===== src/rtl/retospect_bitstream_loader_if.sv =====
// rtl/retospect_bitstream_loader_if.sv - host word port of the config-chain loader
interface retospect_bitstream_loader_if #(
    parameter int WORD_W = 8
) ();
    logic              wr_valid;
    logic [WORD_W-1:0] wr_data;
    logic              wr_ready;
    logic              rd_valid;
    logic [WORD_W-1:0] rd_data;

    modport master (output wr_valid, wr_data, input wr_ready, rd_valid, rd_data);
    modport slave  (input wr_valid, wr_data, output wr_ready, rd_valid, rd_data);
endinterface


===== src/rtl/retospect_bitstream_loader.sv =====
// rtl/retospect_bitstream_loader.sv - serialises host words into the config chain and captures readback
module retospect_bitstream_loader #(
    parameter int CHAIN_LEN    = 998,
    parameter int WORD_W       = 8,
    parameter int NNRST_CYCLES = 2
) (
    input  logic                         clk,
    input  logic                         rst_n,
    input  logic                         start,
    input  logic                         abort,
    retospect_bitstream_loader_if.slave  host,
    output logic                         config_en,
    output logic                         bs_out,
    input  logic                         bs_ret,
    output logic                         reset_nn,
    output logic                         busy,
    output logic                         done
);
    localparam int CNT_W = $clog2(CHAIN_LEN + 1);
    localparam int IDX_W = (WORD_W > 1) ? $clog2(WORD_W) : 1;
    localparam int NN_W  = (NNRST_CYCLES > 1) ? $clog2(NNRST_CYCLES) : 1;

    typedef enum logic [2:0] {IDLE, LOAD_WAIT, SHIFT, NNRST, FIN} state_t;

    state_t            state, state_n;
    logic [CNT_W-1:0]  bit_cnt, cnt_n;
    logic [IDX_W-1:0]  bit_idx, idx_n;
    logic [WORD_W-1:0] sh, sh_n;
    logic [WORD_W-1:0] rb, rb_n;
    logic [NN_W-1:0]   nn_cnt, nn_n;
    logic              bs_n, rd_valid_n;
    logic              wr_ready_q, rd_valid_q;

    assign host.wr_ready = wr_ready_q;
    assign host.rd_valid = rd_valid_q;
    assign host.rd_data  = rb;

    always_comb begin
        state_n    = state;
        cnt_n      = bit_cnt;
        idx_n      = bit_idx;
        sh_n       = sh;
        rb_n       = rb;
        nn_n       = nn_cnt;
        rd_valid_n = 1'b0;
        case (state)
            IDLE: begin
                if (start) begin
                    state_n = LOAD_WAIT;
                    cnt_n   = '0;
                end
            end
            LOAD_WAIT: begin
                if (host.wr_valid && wr_ready_q) begin
                    state_n = SHIFT;
                    sh_n    = host.wr_data;
                    idx_n   = '0;
                end
            end
            SHIFT: begin
                sh_n  = sh >> 1;
                idx_n = bit_idx + IDX_W'(1);
                cnt_n = bit_cnt + CNT_W'(1);
                // bs_ret is the tail bit before this cycle's shift; first bit of a word starts a fresh readback word
                rb_n = (bit_idx == '0) ? '0 : rb;
                rb_n[bit_idx] = bs_ret;
                if (bit_cnt == CNT_W'(CHAIN_LEN - 1)) begin
                    state_n    = NNRST;
                    nn_n       = '0;
                    rd_valid_n = 1'b1;
                end else if (bit_idx == IDX_W'(WORD_W - 1)) begin
                    state_n    = LOAD_WAIT;
                    rd_valid_n = 1'b1;
                end
            end
            NNRST: begin
                if (nn_cnt == NN_W'(NNRST_CYCLES - 1)) state_n = FIN;
                else nn_n = nn_cnt + NN_W'(1);
            end
            FIN:     state_n = IDLE;
            default: state_n = IDLE;
        endcase
        if (abort) begin
            state_n    = IDLE;
            rd_valid_n = 1'b0;
        end
        bs_n = (state_n == SHIFT) ? sh_n[0] : 1'b0;
    end

    // All outputs are flopped from the next state so nothing reaches the chain combinationally
    always_ff @(posedge clk or negedge rst_n) begin
        if (!rst_n) begin
            state      <= IDLE;
            bit_cnt    <= '0;
            bit_idx    <= '0;
            sh         <= '0;
            rb         <= '0;
            nn_cnt     <= '0;
            config_en  <= 1'b0;
            bs_out     <= 1'b0;
            reset_nn   <= 1'b0;
            busy       <= 1'b0;
            done       <= 1'b0;
            wr_ready_q <= 1'b0;
            rd_valid_q <= 1'b0;
        end else begin
            state      <= state_n;
            bit_cnt    <= cnt_n;
            bit_idx    <= idx_n;
            sh         <= sh_n;
            rb         <= rb_n;
            nn_cnt     <= nn_n;
            config_en  <= (state_n == SHIFT);
            bs_out     <= bs_n;
            reset_nn   <= (state_n == NNRST);
            busy       <= (state_n != IDLE);
            done       <= (state_n == FIN);
            wr_ready_q <= (state_n == LOAD_WAIT);
            rd_valid_q <= rd_valid_n;
        end
    end
endmodule

===== src/flat_wrapper.sv =====
// flat-port wrapper written by rule: the top's interface ports become plain ports
module retospect_bitstream_loader_flat 
#(
    parameter int CHAIN_LEN    = 998,
    parameter int WORD_W       = 8,
    parameter int NNRST_CYCLES = 2
)
  (clk, rst_n, start, abort, config_en, bs_out, bs_ret, reset_nn, busy, done, host_wr_valid, host_wr_data, host_wr_ready, host_rd_valid, host_rd_data);
  retospect_bitstream_loader_if #(.WORD_W(WORD_W)) host_i ();
  input  logic clk;
  input  logic rst_n;
  input  logic start;
  input  logic abort;
  output logic config_en;
  output logic bs_out;
  input  logic bs_ret;
  output logic reset_nn;
  output logic busy;
  output logic done;
  input wire logic [$bits(host_i.wr_valid)-1:0] host_wr_valid;
  input wire logic [$bits(host_i.wr_data)-1:0] host_wr_data;
  output wire logic [$bits(host_i.wr_ready)-1:0] host_wr_ready;
  output wire logic [$bits(host_i.rd_valid)-1:0] host_rd_valid;
  output wire logic [$bits(host_i.rd_data)-1:0] host_rd_data;
  assign host_i.wr_valid = host_wr_valid;
  assign host_i.wr_data = host_wr_data;
  assign host_wr_ready = host_i.wr_ready;
  assign host_rd_valid = host_i.rd_valid;
  assign host_rd_data = host_i.rd_data;
  retospect_bitstream_loader #(.CHAIN_LEN(CHAIN_LEN), .WORD_W(WORD_W), .NNRST_CYCLES(NNRST_CYCLES)) u_core (.clk(clk), .rst_n(rst_n), .start(start), .abort(abort), .host(host_i), .config_en(config_en), .bs_out(bs_out), .bs_ret(bs_ret), .reset_nn(reset_nn), .busy(busy), .done(done));
endmodule

===== config.mk =====
export PLATFORM = ihp-sg13g2
export DESIGN_NAME = retospect_bitstream_loader_flat
export DESIGN_NICKNAME = d
export VERILOG_FILES = /design/src/rtl/retospect_bitstream_loader_if.sv /design/src/rtl/retospect_bitstream_loader.sv /design/src/flat_wrapper.sv
export SDC_FILE = /design/constraint.sdc
export NUM_CORES = 1
export LEC_CHECK = 0
export ABC_AREA = 1
export BUFFER_PORTS_ARGS = -buffer_cell sg13g2_buf_4
export CORE_MARGIN = 18
export CORE_UTILIZATION = 40
export CTS_CLUSTER_SIZE = 6
export DETAILED_ROUTE_END_ITERATION = 16
export PLACE_DENSITY = 0.58
export SYNTH_ARGS = -nofsm -noshare
export SYNTH_HDL_FRONTEND = slang
export SYNTH_SLANG_ARGS = --single-unit

===== constraint.sdc =====
create_clock -name clk -period 1.39 [get_ports clk]
set_clock_uncertainty 0.05 [all_clocks]
set_input_delay 0.0695 -clock clk [delete_from_list [all_inputs] [get_ports clk]]
set_output_delay 0.0695 -clock clk [all_outputs]
set_load 0.02 [all_outputs]

[After elaboration in Yosys (flattened, before gate mapping)]
Index checks and enable logic that the tools add are counted.
Word-level totals
  bits in registers: 40
  input port bits: 14
  output and inout bits: 15
  logic and storage cells: 67
Cells by class
  $add $sub $neg: 3
  order comparisons: 2
  eq/ne operators: 12
  muxes and demuxes: 25
  reductions and logical operators: 11
Operators with widths (number)
  two-way mux 3 bit: 7
  case mux 10 bit (2 select lines): 1
  two-way mux 8 bit: 2
  case mux 8 bit (2 select lines): 1
  == test 3 x 2 -> 1 bit (second input constant): 4
  case mux 3 bit (4 select lines): 1
  adder 10 x 1 -> 10 bit (second input constant): 1
  == test 10 bit (second input constant): 1
  two-way mux 10 bit: 1
  bitwise mux 8 bit: 1
  two-way mux 1 bit: 8
  == test 3 x 1 -> 1 bit (second input constant): 2
  == test 3 bit (second input constant): 2
  logical NOT 3 bit: 2
  case mux 3 bit (2 select lines): 1
  AND reduction 2 bit: 3
  nonzero test 2 bit: 3
  less-than comparator 3 x 4 -> 1 bit (second input constant): 1
  inequality test 2 x 1 -> 1 bit (second input constant): 2
  adder 3 x 1 -> 3 bit (second input constant): 1
  demux 1 bit (select 3 bit): 1
  >= comparator 3 x 1 -> 1 bit (second input constant): 1
  nonzero test 3 bit: 1
  logical AND 1 bit: 2
  other kinds (3): 3

[Longest topological paths before layout]
Gate-level depths: netlist of the first run.
  word-level depth: 7
  gate-level depth with buffers: 8
  mapped depth without buffers: 8

[Least setup slack after synthesis of the first run]
Ideal clock, no wire load.
  path type: register to register
  start: register u_core.done (netlist name)
  end: register u_core.bs_out
  library setup time: 0.130 ns
  data arrival time: 0.842 ns
  slack: 0.368 ns
  stages on the path, launching flop included: 8
  buffers on the path: 1
  clock period less this slack: 1.022 ns
  cells stage by stage: dfrbpq_1 > nor3_2 > buf_8 > nand2_2 > nor2b_1 > nand2_2 > nand2_2 > nor3_2
RTL lines
  end signal, assigned: line retospect_bitstream_loader.sv:114  | bs_out <= bs_n;
  end, declared: line retospect_bitstream_loader.sv:13  | output logic bs_out,

[Final worst setup path of the first run]
  start: register u_core.state[0]
  end: register u_core.bit_cnt[5]
On the way
  cells in the longest elaborated chain, start to end: 3
RTL lines
  start, declared: line retospect_bitstream_loader.sv:25  | state_t state, state_n;
  start signal, assigned: line retospect_bitstream_loader.sv:107  | state <= state_n;
  == test 3 x 2 -> 1 bit or logical NOT 3 bit (tied branches): line retospect_bitstream_loader.sv:46  | case (state)
  nonzero test 2 bit (no line) or inequality test 2 bit (tied branches)
  AND reduction 2 bit (no line)
  end signal, assigned: line retospect_bitstream_loader.sv:108  | bit_cnt <= cnt_n;
  end, declared: line retospect_bitstream_loader.sv:26  | logic [CNT_W-1:0] bit_cnt, cnt_n;
Several ways; a longest one is shown, not always the timed one.
A chain may end at the register's enable or synchronous reset.

==> key figures, run 1 <==
Worst setup path
  – Worst-path cell chain: nor3_2, buf_1, buf_1, nand3_1, o21ai_1
  – Top cell by count, worst path: buf_1
  – Crit path DAT: 1.17 ns
  – CP Capture Type: flop
  – Critical path startpoint category: flop
  – Crit Path Max Fanout: 6
  – Slowest CP cell: dfrbpq_1
  – Max stage delay on crit path: between 0.2 and 0.25 ns
  – CP Class: flop to flop
  – R2r worst-path depth: 5
  – Worst EP required: approximately 1.4 ns

Routing
  – Routed wl Metal4: 41 µm
  – DR vias/cell: 5.61
  – Drt drc: 0
  – Drt initial violations: about 90
  – DRT Metal2 WL: a little under 3 mm
  – Final WL: roughly 5.8 mm
  – Metal3 Wirelength: 2.83 mm
  – Routed Antenna Nets: 0
  – Pre-antenna DRT Iters: 4
  – Vias after detailed routing: between 1500 and 2000
  – Post-detailed-route wirelength per cell: between 20 and 25 µm

Run status
  – Status: finished, final reports clean

Synthesis
  – Sequential area share after synthesis: ~57%
  – Synthesized cell area: 3370 µm²
  – Synthesized area per cell: 15.7 µm²
  – Post-synthesis cell count: between 200 and 250
  – YS warnings: 1
  – Net count after synthesis: around 230
  – Synth unique cells: 19
  – FF+latch count, synth: 39

GRT
  – Vias in the first global route: 1629
  – Initial antenna violation count: 0
  – First-pass GRT wire length: between 9 and 10 mm
  – GRT Residual Overflow: 0
  – GRT Total Usage: between 5 and 6%
  – Pin count of the biggest net entering global routing: 9

Placement
  – Post-place setup slack: around 0.25 ns
  – Routability cong.: about 0.49
  – Post-detail-place hpwl: 4.42 mm
  – Port Buf Inserts: 28

STA
  – Fin crit share: around four fifths
  – Sum Neg Setup Slack: 0 ns
  – Minimum clock period: 1.14 ns
  – Max Freq: about 0.9 GHz
  – Worst Max-Slew Pin Slew: 0.250 ns
  – Final worst slack: 0.251 ns
  – Final setup viols: 0
  – Slew Viols, Final: 0
  – Unrepaired setup endpoints after global routing: no
  – Endpoints failing hold: 0
  – Max-fanout violation count: 0
  – Max_slew headroom: roughly nine tenths

Clock tree
  – Worst-path clk slew: about 0.04 ns
  – Clock Tree Buf Depth: 2
  – TritonCTS Buffers: 9
  – CTS sink count: 39
  – H-tree Lvls: 3
  – Clock latency on the worst-skew pair: 0.22 ns
  – Root Buffer: buf_4
  – CTS tree: done

Power
  – Cell Pwr Density: about 740 nW/µm²
  – Max rail drop VDD: 0.00471 V
  – LEAKAGE: 280 nW

Floorplanning
  – Die H: 128 µm
  – Die Area: 16300 µm²
  – Initial core utilization: ~41%
  – Ports: 29
  – Tap cells: 0
  – Die width: 128 µm
  – Total core area: a little over 8000 µm²
  – Cell Rows: 24

Flow run
  – Max-cap violations: 0

Final layout
  – Post-layout nets: approximately 280
  – Layout cell share with drive strength beyond 1: between 20% and 30%
  – P&R area growth vs syn: 21.4%
  – Fillers: between 500 and 600
  – # diodes: 0
  – Multi-input logic area: 1190 µm²
  – Util after Layout: around 49%
  – Register area: 1910 µm²

Min path
  – Hold Path Cell Cnt: 3
  – Worst hold path type: primary input to flop
## where the power goes
group / internal, mW / total (mW) / switching (mW)
Combinational: 0.257 / 0.543 / 0.286
Clock: 0.239 / 0.484 / 0.245
Sequential: 1.89 / 2.01 / 0.117
Total: 2.39 / 3.04 / 0.648
## final timing paths
check | from | endpoint | slack, ns
max in group asynchronous | rst_n | u_core.bs_out$_DFF_PN0_ | 0.47
min | host_wr_data[3] | u_core.sh[3]$_DFFE_PN0P_ | 0.02
max reg2reg | u_core.state[0]$_DFF_PN0_ | u_core.bit_cnt[5]$_DFFE_PN0P_ | 0.25
min reg2reg | u_core.host.rd_data[0]$_DFFE_PN0P_ | u_core.host.rd_data[0]$_DFFE_PN0P_ | 0.24
max | u_core.state[0]$_DFF_PN0_ | u_core.bit_cnt[5]$_DFFE_PN0P_ | 0.25
min in group asynchronous | rst_n | u_core.sh[3]$_DFFE_PN0P_ | 0.38
## cell families (layout without fill, tap and decap cells)
logic type | count (synthesis) | in the layout | share of synthesized area, %
AND/OR/NAND/NOR | 93 | 93 | 23.8
flip-flops | 39 | 39 | 56.8
AO/OA/AOI/OAI | 41 | 41 | 11.7
buffers and inverters | 41 | 96 | 7.76
## stage by stage
| stage | cell area, µm² | instances | total power, mW | hold WS, ns |
|---|---|---|---|---|
| finish | 4090 | 269 | 3.04 | 0.0189 |
| global route | 4090 | 269 | 3.18 | 0.000468 |
| CTS | 4050 | 267 | 3.06 | 0.00477 |
| detailed placement | 3820 | 251 | 2.56 | 0.166 |
| global placement | 3820 | 251 | 2.56 | 0.168 |
| floorplan | 3370 | 214 | 2.31 | 0.0722 |
## worst max-delay path, delay by kind of cell, from the launching register on
| kind | cells | cell delay [ns] |
|---|---|---|
| buffers and inverters | 2 | 0.37 |
| AOI/OAI and AO/OA | 1 | 0.05 |
| and+or+nand+nor | 2 | 0.30 |
| DFF | 1 | 0.23 |
## Yosys cell counts
cell type / instances / area (µm²)
nor3_2: 3 / 49.0
dfrbpq_1: 39 / 1910
buf_2: 1 / 9.07
inv_4: 3 / 32.7
a22oi_1: 8 / 86.8
nand2b_1: 2 / 18.1
nor3_1: 3 / 27.2
nor2_2: 7 / 76.2
nand4_1: 1 / 10.9
nand2_2: 6 / 65.3
o21ai_1: 26 / 236
inv_1: 36 / 196
nor2b_1: 4 / 36.3
nand2_1: 40 / 290
nand3_1: 17 / 154
a21oi_1: 5 / 45.4
buf_8: 1 / 23.6
a21o_1: 2 / 25.4
nor2_1: 10 / 72.6
## state kept, by name, summed over array words and instances, names as in the netlist, 2 cells and up
register             flops
u_core.sh                8
u_core.bit_cnt          10
u_core.host.rd_data      8
u_core.bit_idx           3
u_core.state             2
## what timing repair did
item                      4_1_cts  5_1_grt
hold buffers                    6        2
hold endpoints to repair        8        4
gates resized for setup         0        0
setup buffers                   0        0
## routing by layer
layer	vias to the layer above	global-route usage, %	part of all wire, %
Metal5	-	0	0
Metal4	0	0	0.71
Metal3	8	9.55	49
Metal2	669	12.7	50
Metal1	831	-	-
## cell usage in the layout (no fill, tap or decap)
| cell | instances |
|---|---|
| dlygate4sd3_1 | 8 |
| buf_1 | 11 |
| nor2_2 | 7 |
| inv_1 | 37 |
| nor2_1 | 10 |
| inv_4 | 3 |
| a21o_1 | 2 |
| a22oi_1 | 8 |
| o21ai_1 | 26 |
| dfrbpq_1 | 39 |
| buf_4 | 37 |
| nand4_1 | 1 |
| a21oi_1 | 5 |
| nand2_1 | 40 |
| nor2b_1 | 4 |
| nand2b_1 | 2 |
| nand2_2 | 6 |
| nor3_1 | 3 |
| nor3_2 | 3 |
| nand3_1 | 17 |
## cell type report
class | count | area share (%)
inverter | 39 | 5.60
sequential | 39 | 46.8
multi-input combinational | 134 | 29.2
clock inverter | 1 | 0.133
clock buffer | 9 | 3.20
timing repair buffer | 47 | 15.1
(Power assumes the default switching activity.)
==> inputs of run 2 (changes only) <==
==> constraint.sdc (replaced) <==
create_clock -name clk -period 1.2 [get_ports clk]
set_clock_uncertainty 0.05 [all_clocks]
set_input_delay 0.06 -clock clk [delete_from_list [all_inputs] [get_ports clk]]
set_output_delay 0.06 -clock clk [all_outputs]
set_load 0.02 [all_outputs]
==> run 2 against run 1 <==
Against the previous run:
- die area is the same
- maximum frequency rose by 3.4%
- global-route usage fell by 0.064 points
- critical path depth did not move
- register-to-register slack worse by 0.15 ns
- cell count rose by 2.6%
- largest cell class unchanged
- largest power group unchanged
- via count grew 0.60%
- total power increased by 16%
- critical path type unchanged
- sequential cell count did not move
- final area up 1.9%
- clock-buffer cell count did not move
- combinational power up 24%
- highest routed layer unchanged
==> key figures, run 2 (synthesis gave the netlist of run 1 again) <==
GRT
  – First-pass GRT wire length: slightly below 10 mm
  – GRT Residual Overflow: 0
  – GRT Total Usage: between 5 and 6%
  – Initial antenna violation count: 0
  – Pin count of the biggest net entering global routing: 9
  – Vias in the first global route: 1657

Routing
  – Final WL: between 5 and 6 mm
  – DR vias/cell: 5.50
  – Drt initial violations: between 80 and 90
  – DRT Metal2 WL: just under 3 mm
  – Routed wl Metal4: approximately 43 µm
  – Post-detailed-route wirelength per cell: between 20 and 25 µm
  – Routed Antenna Nets: 0
  – Pre-antenna DRT Iters: 4
  – Metal3 Wirelength: about 2.7 mm
  – Vias after detailed routing: 1517
  – Drt drc: 0

Worst setup path
  – CP Class: flop to flop
  – Worst path top cell family by delay: simple AND/OR/NAND/NOR gates
  – R2R Path End: u_core.host.rd_data[3]$_DFFE_PN0P_
  – Flop-to-flop setup slack: between 0.09 and 0.1 ns
  – Worst EP required: between 1 and 1.5 ns
  – Worst-path cell chain: nor3_2, buf_1, nand3_1, nor3_1, a21o_1
  – CP Buf/Inv Count: 1
  – Critical path startpoint category: flop
  – Crit path DAT: 1.16 ns
  – R2R Path Start: u_core.done$_DFF_PN0_
  – Slowest CP cell: dfrbpq_1
  – Max stage delay on crit path: roughly 0.23 ns
  – R2r worst-path depth: 5
  – CP Capture Type: flop
  – Crit Path Max Fanout: 5

Min path
  – Hold Path Cell Cnt: 5
  – Critical hold path startpoint: host_wr_data[0]
  – Worst hold path type: primary input to flop
  – Hold EP: u_core.sh[0]$_DFF_PN0_

STA
  – Post-Route Hold Slack: around 0.13 ns
  – Max-fanout violation count: 0
  – Minimum clock period: around 1.1 ns
  – Worst Max-Slew Pin Slew: 0.241 ns
  – Fin crit share: between 90% and 100%
  – Final worst slack: about 0.1 ns
  – Max_slew headroom: about nine tenths
  – Endpoints failing hold: 0
  – Max Freq: between 0.9 and 1 GHz
  – Slew Viols, Final: 0
  – Sum Neg Setup Slack: 0 ns
  – Final setup viols: 0
  – Unrepaired setup endpoints after global routing: no

Clock tree
  – Clock Tree Buf Depth: 2
  – Clock latency on the worst-skew pair: 0.22 ns
  – CTS sink count: 39
  – TritonCTS Buffers: 9
  – CTS tree: done
  – H-tree Lvls: 3
  – Root Buffer: buf_4
  – Post-CTS Setup Repair Bufs: 0
  – Worst-path clk slew: approximately 0.04 ns

Floorplanning
  – Die Area: 16300 µm²
  – Die H: 128 µm
  – Total core area: around 8300 µm²
  – Die width: roughly 130 µm
  – Initial core utilization: 40.7%
  – Cell Rows: 24
  – Ports: 29
  – Tap cells: 0

Power
  – Sw frac: 21.2%
  – Sequential Power Share: approximately two thirds
  – Total power: approximately 3.5 mW
  – LEAKAGE: about 280 nW
  – Cell Pwr Density: 849 nW/µm²
  – Net Switching: 0.748 mW
  – Max rail drop VDD: about 0.0079 V
  – Gate power share: a little under a fifth
  – Share of total power in the clock network: approximately 16%
  – Int Pwr: roughly 2.8 mW

Final layout
  – Commonest cells after routing, fill and taps aside: 40 x nand2_1, 38 x dfrbpq_1, 37 x inv_1, 37 x buf_4, 26 x o21ai_1
  – Layout cell share with drive strength beyond 1: 22.1%
  – # diodes: 0
  – Most flops, register: u_core.bit_cnt
  – Final Cell Area: roughly 4200 µm²
  – Commonest non-fill, non-tap cell in the layout: nand2_1
  – Max reg flops: 10
  – Layout Cells excl Fill: approximately 280
  – Post-layout nets: around 290
  – P&R area growth vs syn: 23.7%
  – Util after Layout: between 50 and 60%

Placement
  – Post-DP Area: between 3000 and 4000 µm²
  – Post-detail-place hpwl: 4.31 mm
  – Routability cong.: 0.484
  – Placed insts: ~260
  – Port Buf Inserts: 28
  – Post-place setup slack: between 0.02 and 0.03 ns

Run status
  – Status: finished, final reports clean

Flow run
  – Max-cap violations: 0
-- run 2: changes by cell type in the layout (fill, tap and decap cells not counted), sizes merged --
| cell | previous run | this run |
|---|---|---|
| buf | 48 | 53 |
| dlygate4sd3 | 8 | 10 |
-- run 2: area by class of cell --
cell class | instances | area, µm²
clock inverters | 1 | 5.44
inverters | 39 | 229
repair buffers | 54 | 693
multi-input cells | 134 | 1190
flip-flops and latches | 39 | 1910
clock buffers | 9 | 131
fillers | 495 | 4110
-- run 2: worst min-delay path, delay by kind of cell --
kind | cells | cell delay [ns]
buf+inv | 3 | 0.12
simple gates | 1 | 0.06
compound gates | 1 | 0.10
-- run 2: repair_timing --
action / CTS / global route
hold endpoints to repair: 15 / 0
setup endpoints to repair: 0 / 10
resized for setup: 0 / 3
hold buffers: 10 / 0
-- run 2: worst max path at each step --
| stage | slack [ns] | depth (start not counted) | start | endpoint |
|---|---|---|---|---|
| after floorplan | 0.18 | 7 | u_core.done$_DFF_PN0_ | u_core.bs_out$_DFF_PN0_ |
| after global placement | 0.07 | 6 | u_core.state[1]$_DFF_PN0_ | u_core.bit_cnt[3]$_DFFE_PN0P_ |
| after detailed placement | 0.03 | 5 | u_core.done$_DFF_PN0_ | u_core.sh[2]$_DFFE_PN0P_ |
| after CTS | 0.02 | 5 | u_core.done$_DFF_PN0_ | u_core.bit_cnt[6]$_DFFE_PN0P_ |
| final | 0.1 | 5 | u_core.done$_DFF_PN0_ | u_core.host.rd_data[3]$_DFFE_PN0P_ |
| after global routing | 0.002 | 6 | u_core.bit_cnt[5]$_DFFE_PN0P_ | u_core.host.wr_ready$_DFF_PN0_ |
-- run 2: metal layers --
metal	global-route usage, %	share of wire (%)	vias up
Metal3	9.32	48	12
Metal4	0	0.76	0
Metal5	0	0	-
Metal2	12.7	51	656
Metal1	-	-	849
-- run 2: power groups by stage --
stage | clock (mW) | sequential (mW) | combinational [mW]
floorplan | 0 | 2.39 | 0.280
global placement | 0 | 2.32 | 0.658
detailed placement | 0 | 2.32 | 0.661
CTS | 0.581 | 2.30 | 0.682
global route | 0.633 | 2.33 | 0.754
finish | 0.561 | 2.30 | 0.674
==> inputs of run 3 (changes only) <==
--- a/config.mk
+++ b/config.mk
@@ -8,10 +8,11 @@
 export ABC_AREA = 1
 export BUFFER_PORTS_ARGS = -buffer_cell sg13g2_buf_4
 export CORE_MARGIN = 18
-export CORE_UTILIZATION = 40
+export CORE_UTILIZATION = 56
 export CTS_CLUSTER_SIZE = 6
 export DETAILED_ROUTE_END_ITERATION = 16
-export PLACE_DENSITY = 0.58
+export PLACE_DENSITY = 0.78
+export REMOVE_ABC_BUFFERS = 1
 export SYNTH_ARGS = -nofsm -noshare
 export SYNTH_HDL_FRONTEND = slang
 export SYNTH_SLANG_ARGS = --single-unit
==> run 3 against run 2 <==
Against the previous run:
- maximum frequency is 0.27% higher
- critical path depth rose by 2
- largest power group unchanged
- worst hold slack got worse by 0.13 ns
==> key figures, run 3 (synthesis gave the netlist of run 1 again) <==
Run status
  – Status: finished, final reports clean

Power
  – Sw frac: between 20% and 30%
  – Int Pwr: about 2.8 mW
  – Max rail drop VDD: between 0.01 and 0.015 V
  – Net Switching: around 0.75 mW
  – LEAKAGE: between 100 and 150 nW
  – Cell Pwr Density: 853 nW/µm²
  – Sequential Power Share: approximately two thirds
  – Total power: roughly 3.5 mW
  – Gate power share: 18.8%
  – Share of total power in the clock network: ~16%

Floorplanning
  – Total core area: about 5800 µm²
  – Cell Rows: 20
  – Die width: approximately 110 µm
  – Initial core utilization: a little under 60%
  – Ports: 29
  – Die H: roughly 110 µm
  – Tap cells: 0
  – Die Area: 12900 µm²

Routing
  – Routed wl Metal4: 184 µm
  – Drt initial violations: 88
  – DRT Metal2 WL: about 3 mm
  – Post-detailed-route wirelength per cell: between 20 and 25 µm
  – Vias after detailed routing: approximately 1500
  – Metal3 Wirelength: roughly 2.3 mm
  – Routed Antenna Nets: 0
  – Pre-antenna DRT Iters: 4
  – Final WL: roughly 5.5 mm
  – DR vias/cell: 5.61
  – Drt drc: 0

GRT
  – GRT Total Usage: roughly 6.5%
  – Initial antenna violation count: 0
  – GRT Residual Overflow: 0
  – First-pass GRT wire length: between 9 and 10 mm
  – Vias in the first global route: ~1600
  – Pin count of the biggest net entering global routing: 9

STA
  – Fin crit share: between 90% and 100%
  – Final setup viols: 0
  – Worst Max-Slew Pin Slew: 0.203 ns
  – Max-fanout violation count: 0
  – Minimum clock period: 1.10 ns
  – Max_slew headroom: between 90% and 100%
  – Slew Viols, Final: 0
  – Final worst slack: slightly above 0.1 ns
  – Endpoints failing hold: 0
  – Post-Route Hold Slack: 0.00581 ns
  – Max Freq: approximately 0.9 GHz

Final layout
  – Multi-input logic area: roughly 1200 µm²
  – Fillers: roughly 280
  – Layout cell share with drive strength beyond 1: between 20% and 30%
  – Post-layout nets: 290
  – Register area: ~1900 µm²
  – P&R area growth vs syn: 23.0%
  – Most flops, register: u_core.bit_cnt
  – Commonest cells after routing, fill and taps aside: 40 x nand2_1, 39 x dfrbpq_1, 38 x buf_4
  – Max reg flops: 10
  – Commonest non-fill, non-tap cell in the layout: nand2_1
  – # diodes: 0

Worst setup path
  – CP Capture Type: flop
  – Critical path startpoint category: flop
  – CP Class: flop to flop
  – R2r worst-path depth: 7
  – Crit Path Max Fanout: 7
  – Worst EP required: around 1.3 ns
  – Crit path DAT: ~1.2 ns

Clock tree
  – Clock Tree Buf Depth: 2
  – CTS tree: done
  – H-tree Lvls: 3
  – Root Buffer: buf_4
  – Worst-path clk slew: approximately 0.040 ns
  – TritonCTS Buffers: 9
  – CTS sink count: 39
  – Clock latency on the worst-skew pair: approximately 0.23 ns

Flow run
  – Max-cap violations: 0

Placement
  – Post-place setup slack: 0.106 ns
  – Port Buf Inserts: 28
  – Routability cong.: just under 0.5
  – Post-detail-place hpwl: 4.31 mm

Min path
  – Worst hold path type: primary input to flop
  – Hold Path Cell Cnt: 3
run 3: cell types whose count changed in the layout (fill, tap and decap cells not counted):
cell,delta
buf_2,-3
dfrbpq_2,-1
dfrbpq_1,+1
dlygate4sd3_1,-2
buf_4,+1
buf_1,+3
run 3: area by class of cell:
type                       count  share of cell area, %
clock inverter                 1                  0.132
timing repair buffer          53                   16.2
multi-input combinational    134                   28.8
sequential                    39                   46.2
inverter                      39                   5.52
clock buffer                   9                   3.16
run 3: per-layer routing:
metal	share of wire, %	up-vias	GRT usage (%)
Metal1	-	853	-
Metal2	54	656	17.3
Metal3	42	35	9.79
Metal4	3.3	0	0
Metal5	0	-	0
run 3: per-stage QoR:
stage                     setup TNS [ns]  util [%]  cell area, µm²  instances
final                                  0      70.8            4140        275
after global routing           -0.000351      70.8            4140        275
after CTS                              0      70.4            4120        273
after detailed placement               0      65.9            3850        255
after global placement                 0      65.9            3850        255
after floorplan                   -0.838         -            3330        212
run 3: timing repair:
item                                    in CTS  in global routing
hold endpoints to repair                    10                  0
gates resized for setup                      0                  1
setup buffers                                0                  2
endpoints found under the setup margin       0                  4
hold buffers                                 8                  0
run 3: power groups by stage:
stage / Sequential, mW / Combinational (mW) / Clock (mW)
2_1_floorplan: 2.39 / 0.277 / 0
3_3_place_gp: 2.33 / 0.635 / 0
3_5_place_dp: 2.33 / 0.648 / 0
4_1_cts: 2.32 / 0.670 / 0.562
5_1_grt: 2.34 / 0.738 / 0.615
6_report: 2.31 / 0.662 / 0.553
run 3: path summary, 6_finish.rpt:
path / endpoint / slack, ns / from
worst max-delay path: u_core.host.rd_data[5]$_DFFE_PN0P_ / 0.10 / u_core.state[1]$_DFF_PN0_
worst min-delay path: u_core.sh[6]$_DFFE_PN0P_ / 0.006 / host_wr_data[6]
worst max register to register: u_core.host.rd_data[5]$_DFFE_PN0P_ / 0.10 / u_core.state[1]$_DFF_PN0_
worst min register to register: u_core.bit_cnt[8]$_DFFE_PN0P_ / 0.24 / u_core.bit_cnt[8]$_DFFE_PN0P_
max in group asynchronous: u_core.bit_cnt[2]$_DFFE_PN0P_ / 0.85 / rst_n
min in group asynchronous: u_core.sh[3]$_DFFE_PN0P_ / 0.10 / rst_n
run 3: critical path, cell delays in order, from the launching register on:
cell,delay [ns]
dfrbpq_1,0.22
inv_4,0.04
nor3_2,0.18
inv_4,0.09
nor2_2,0.11
nand2_1,0.14
nand3_1,0.06
o21ai_1,0.07
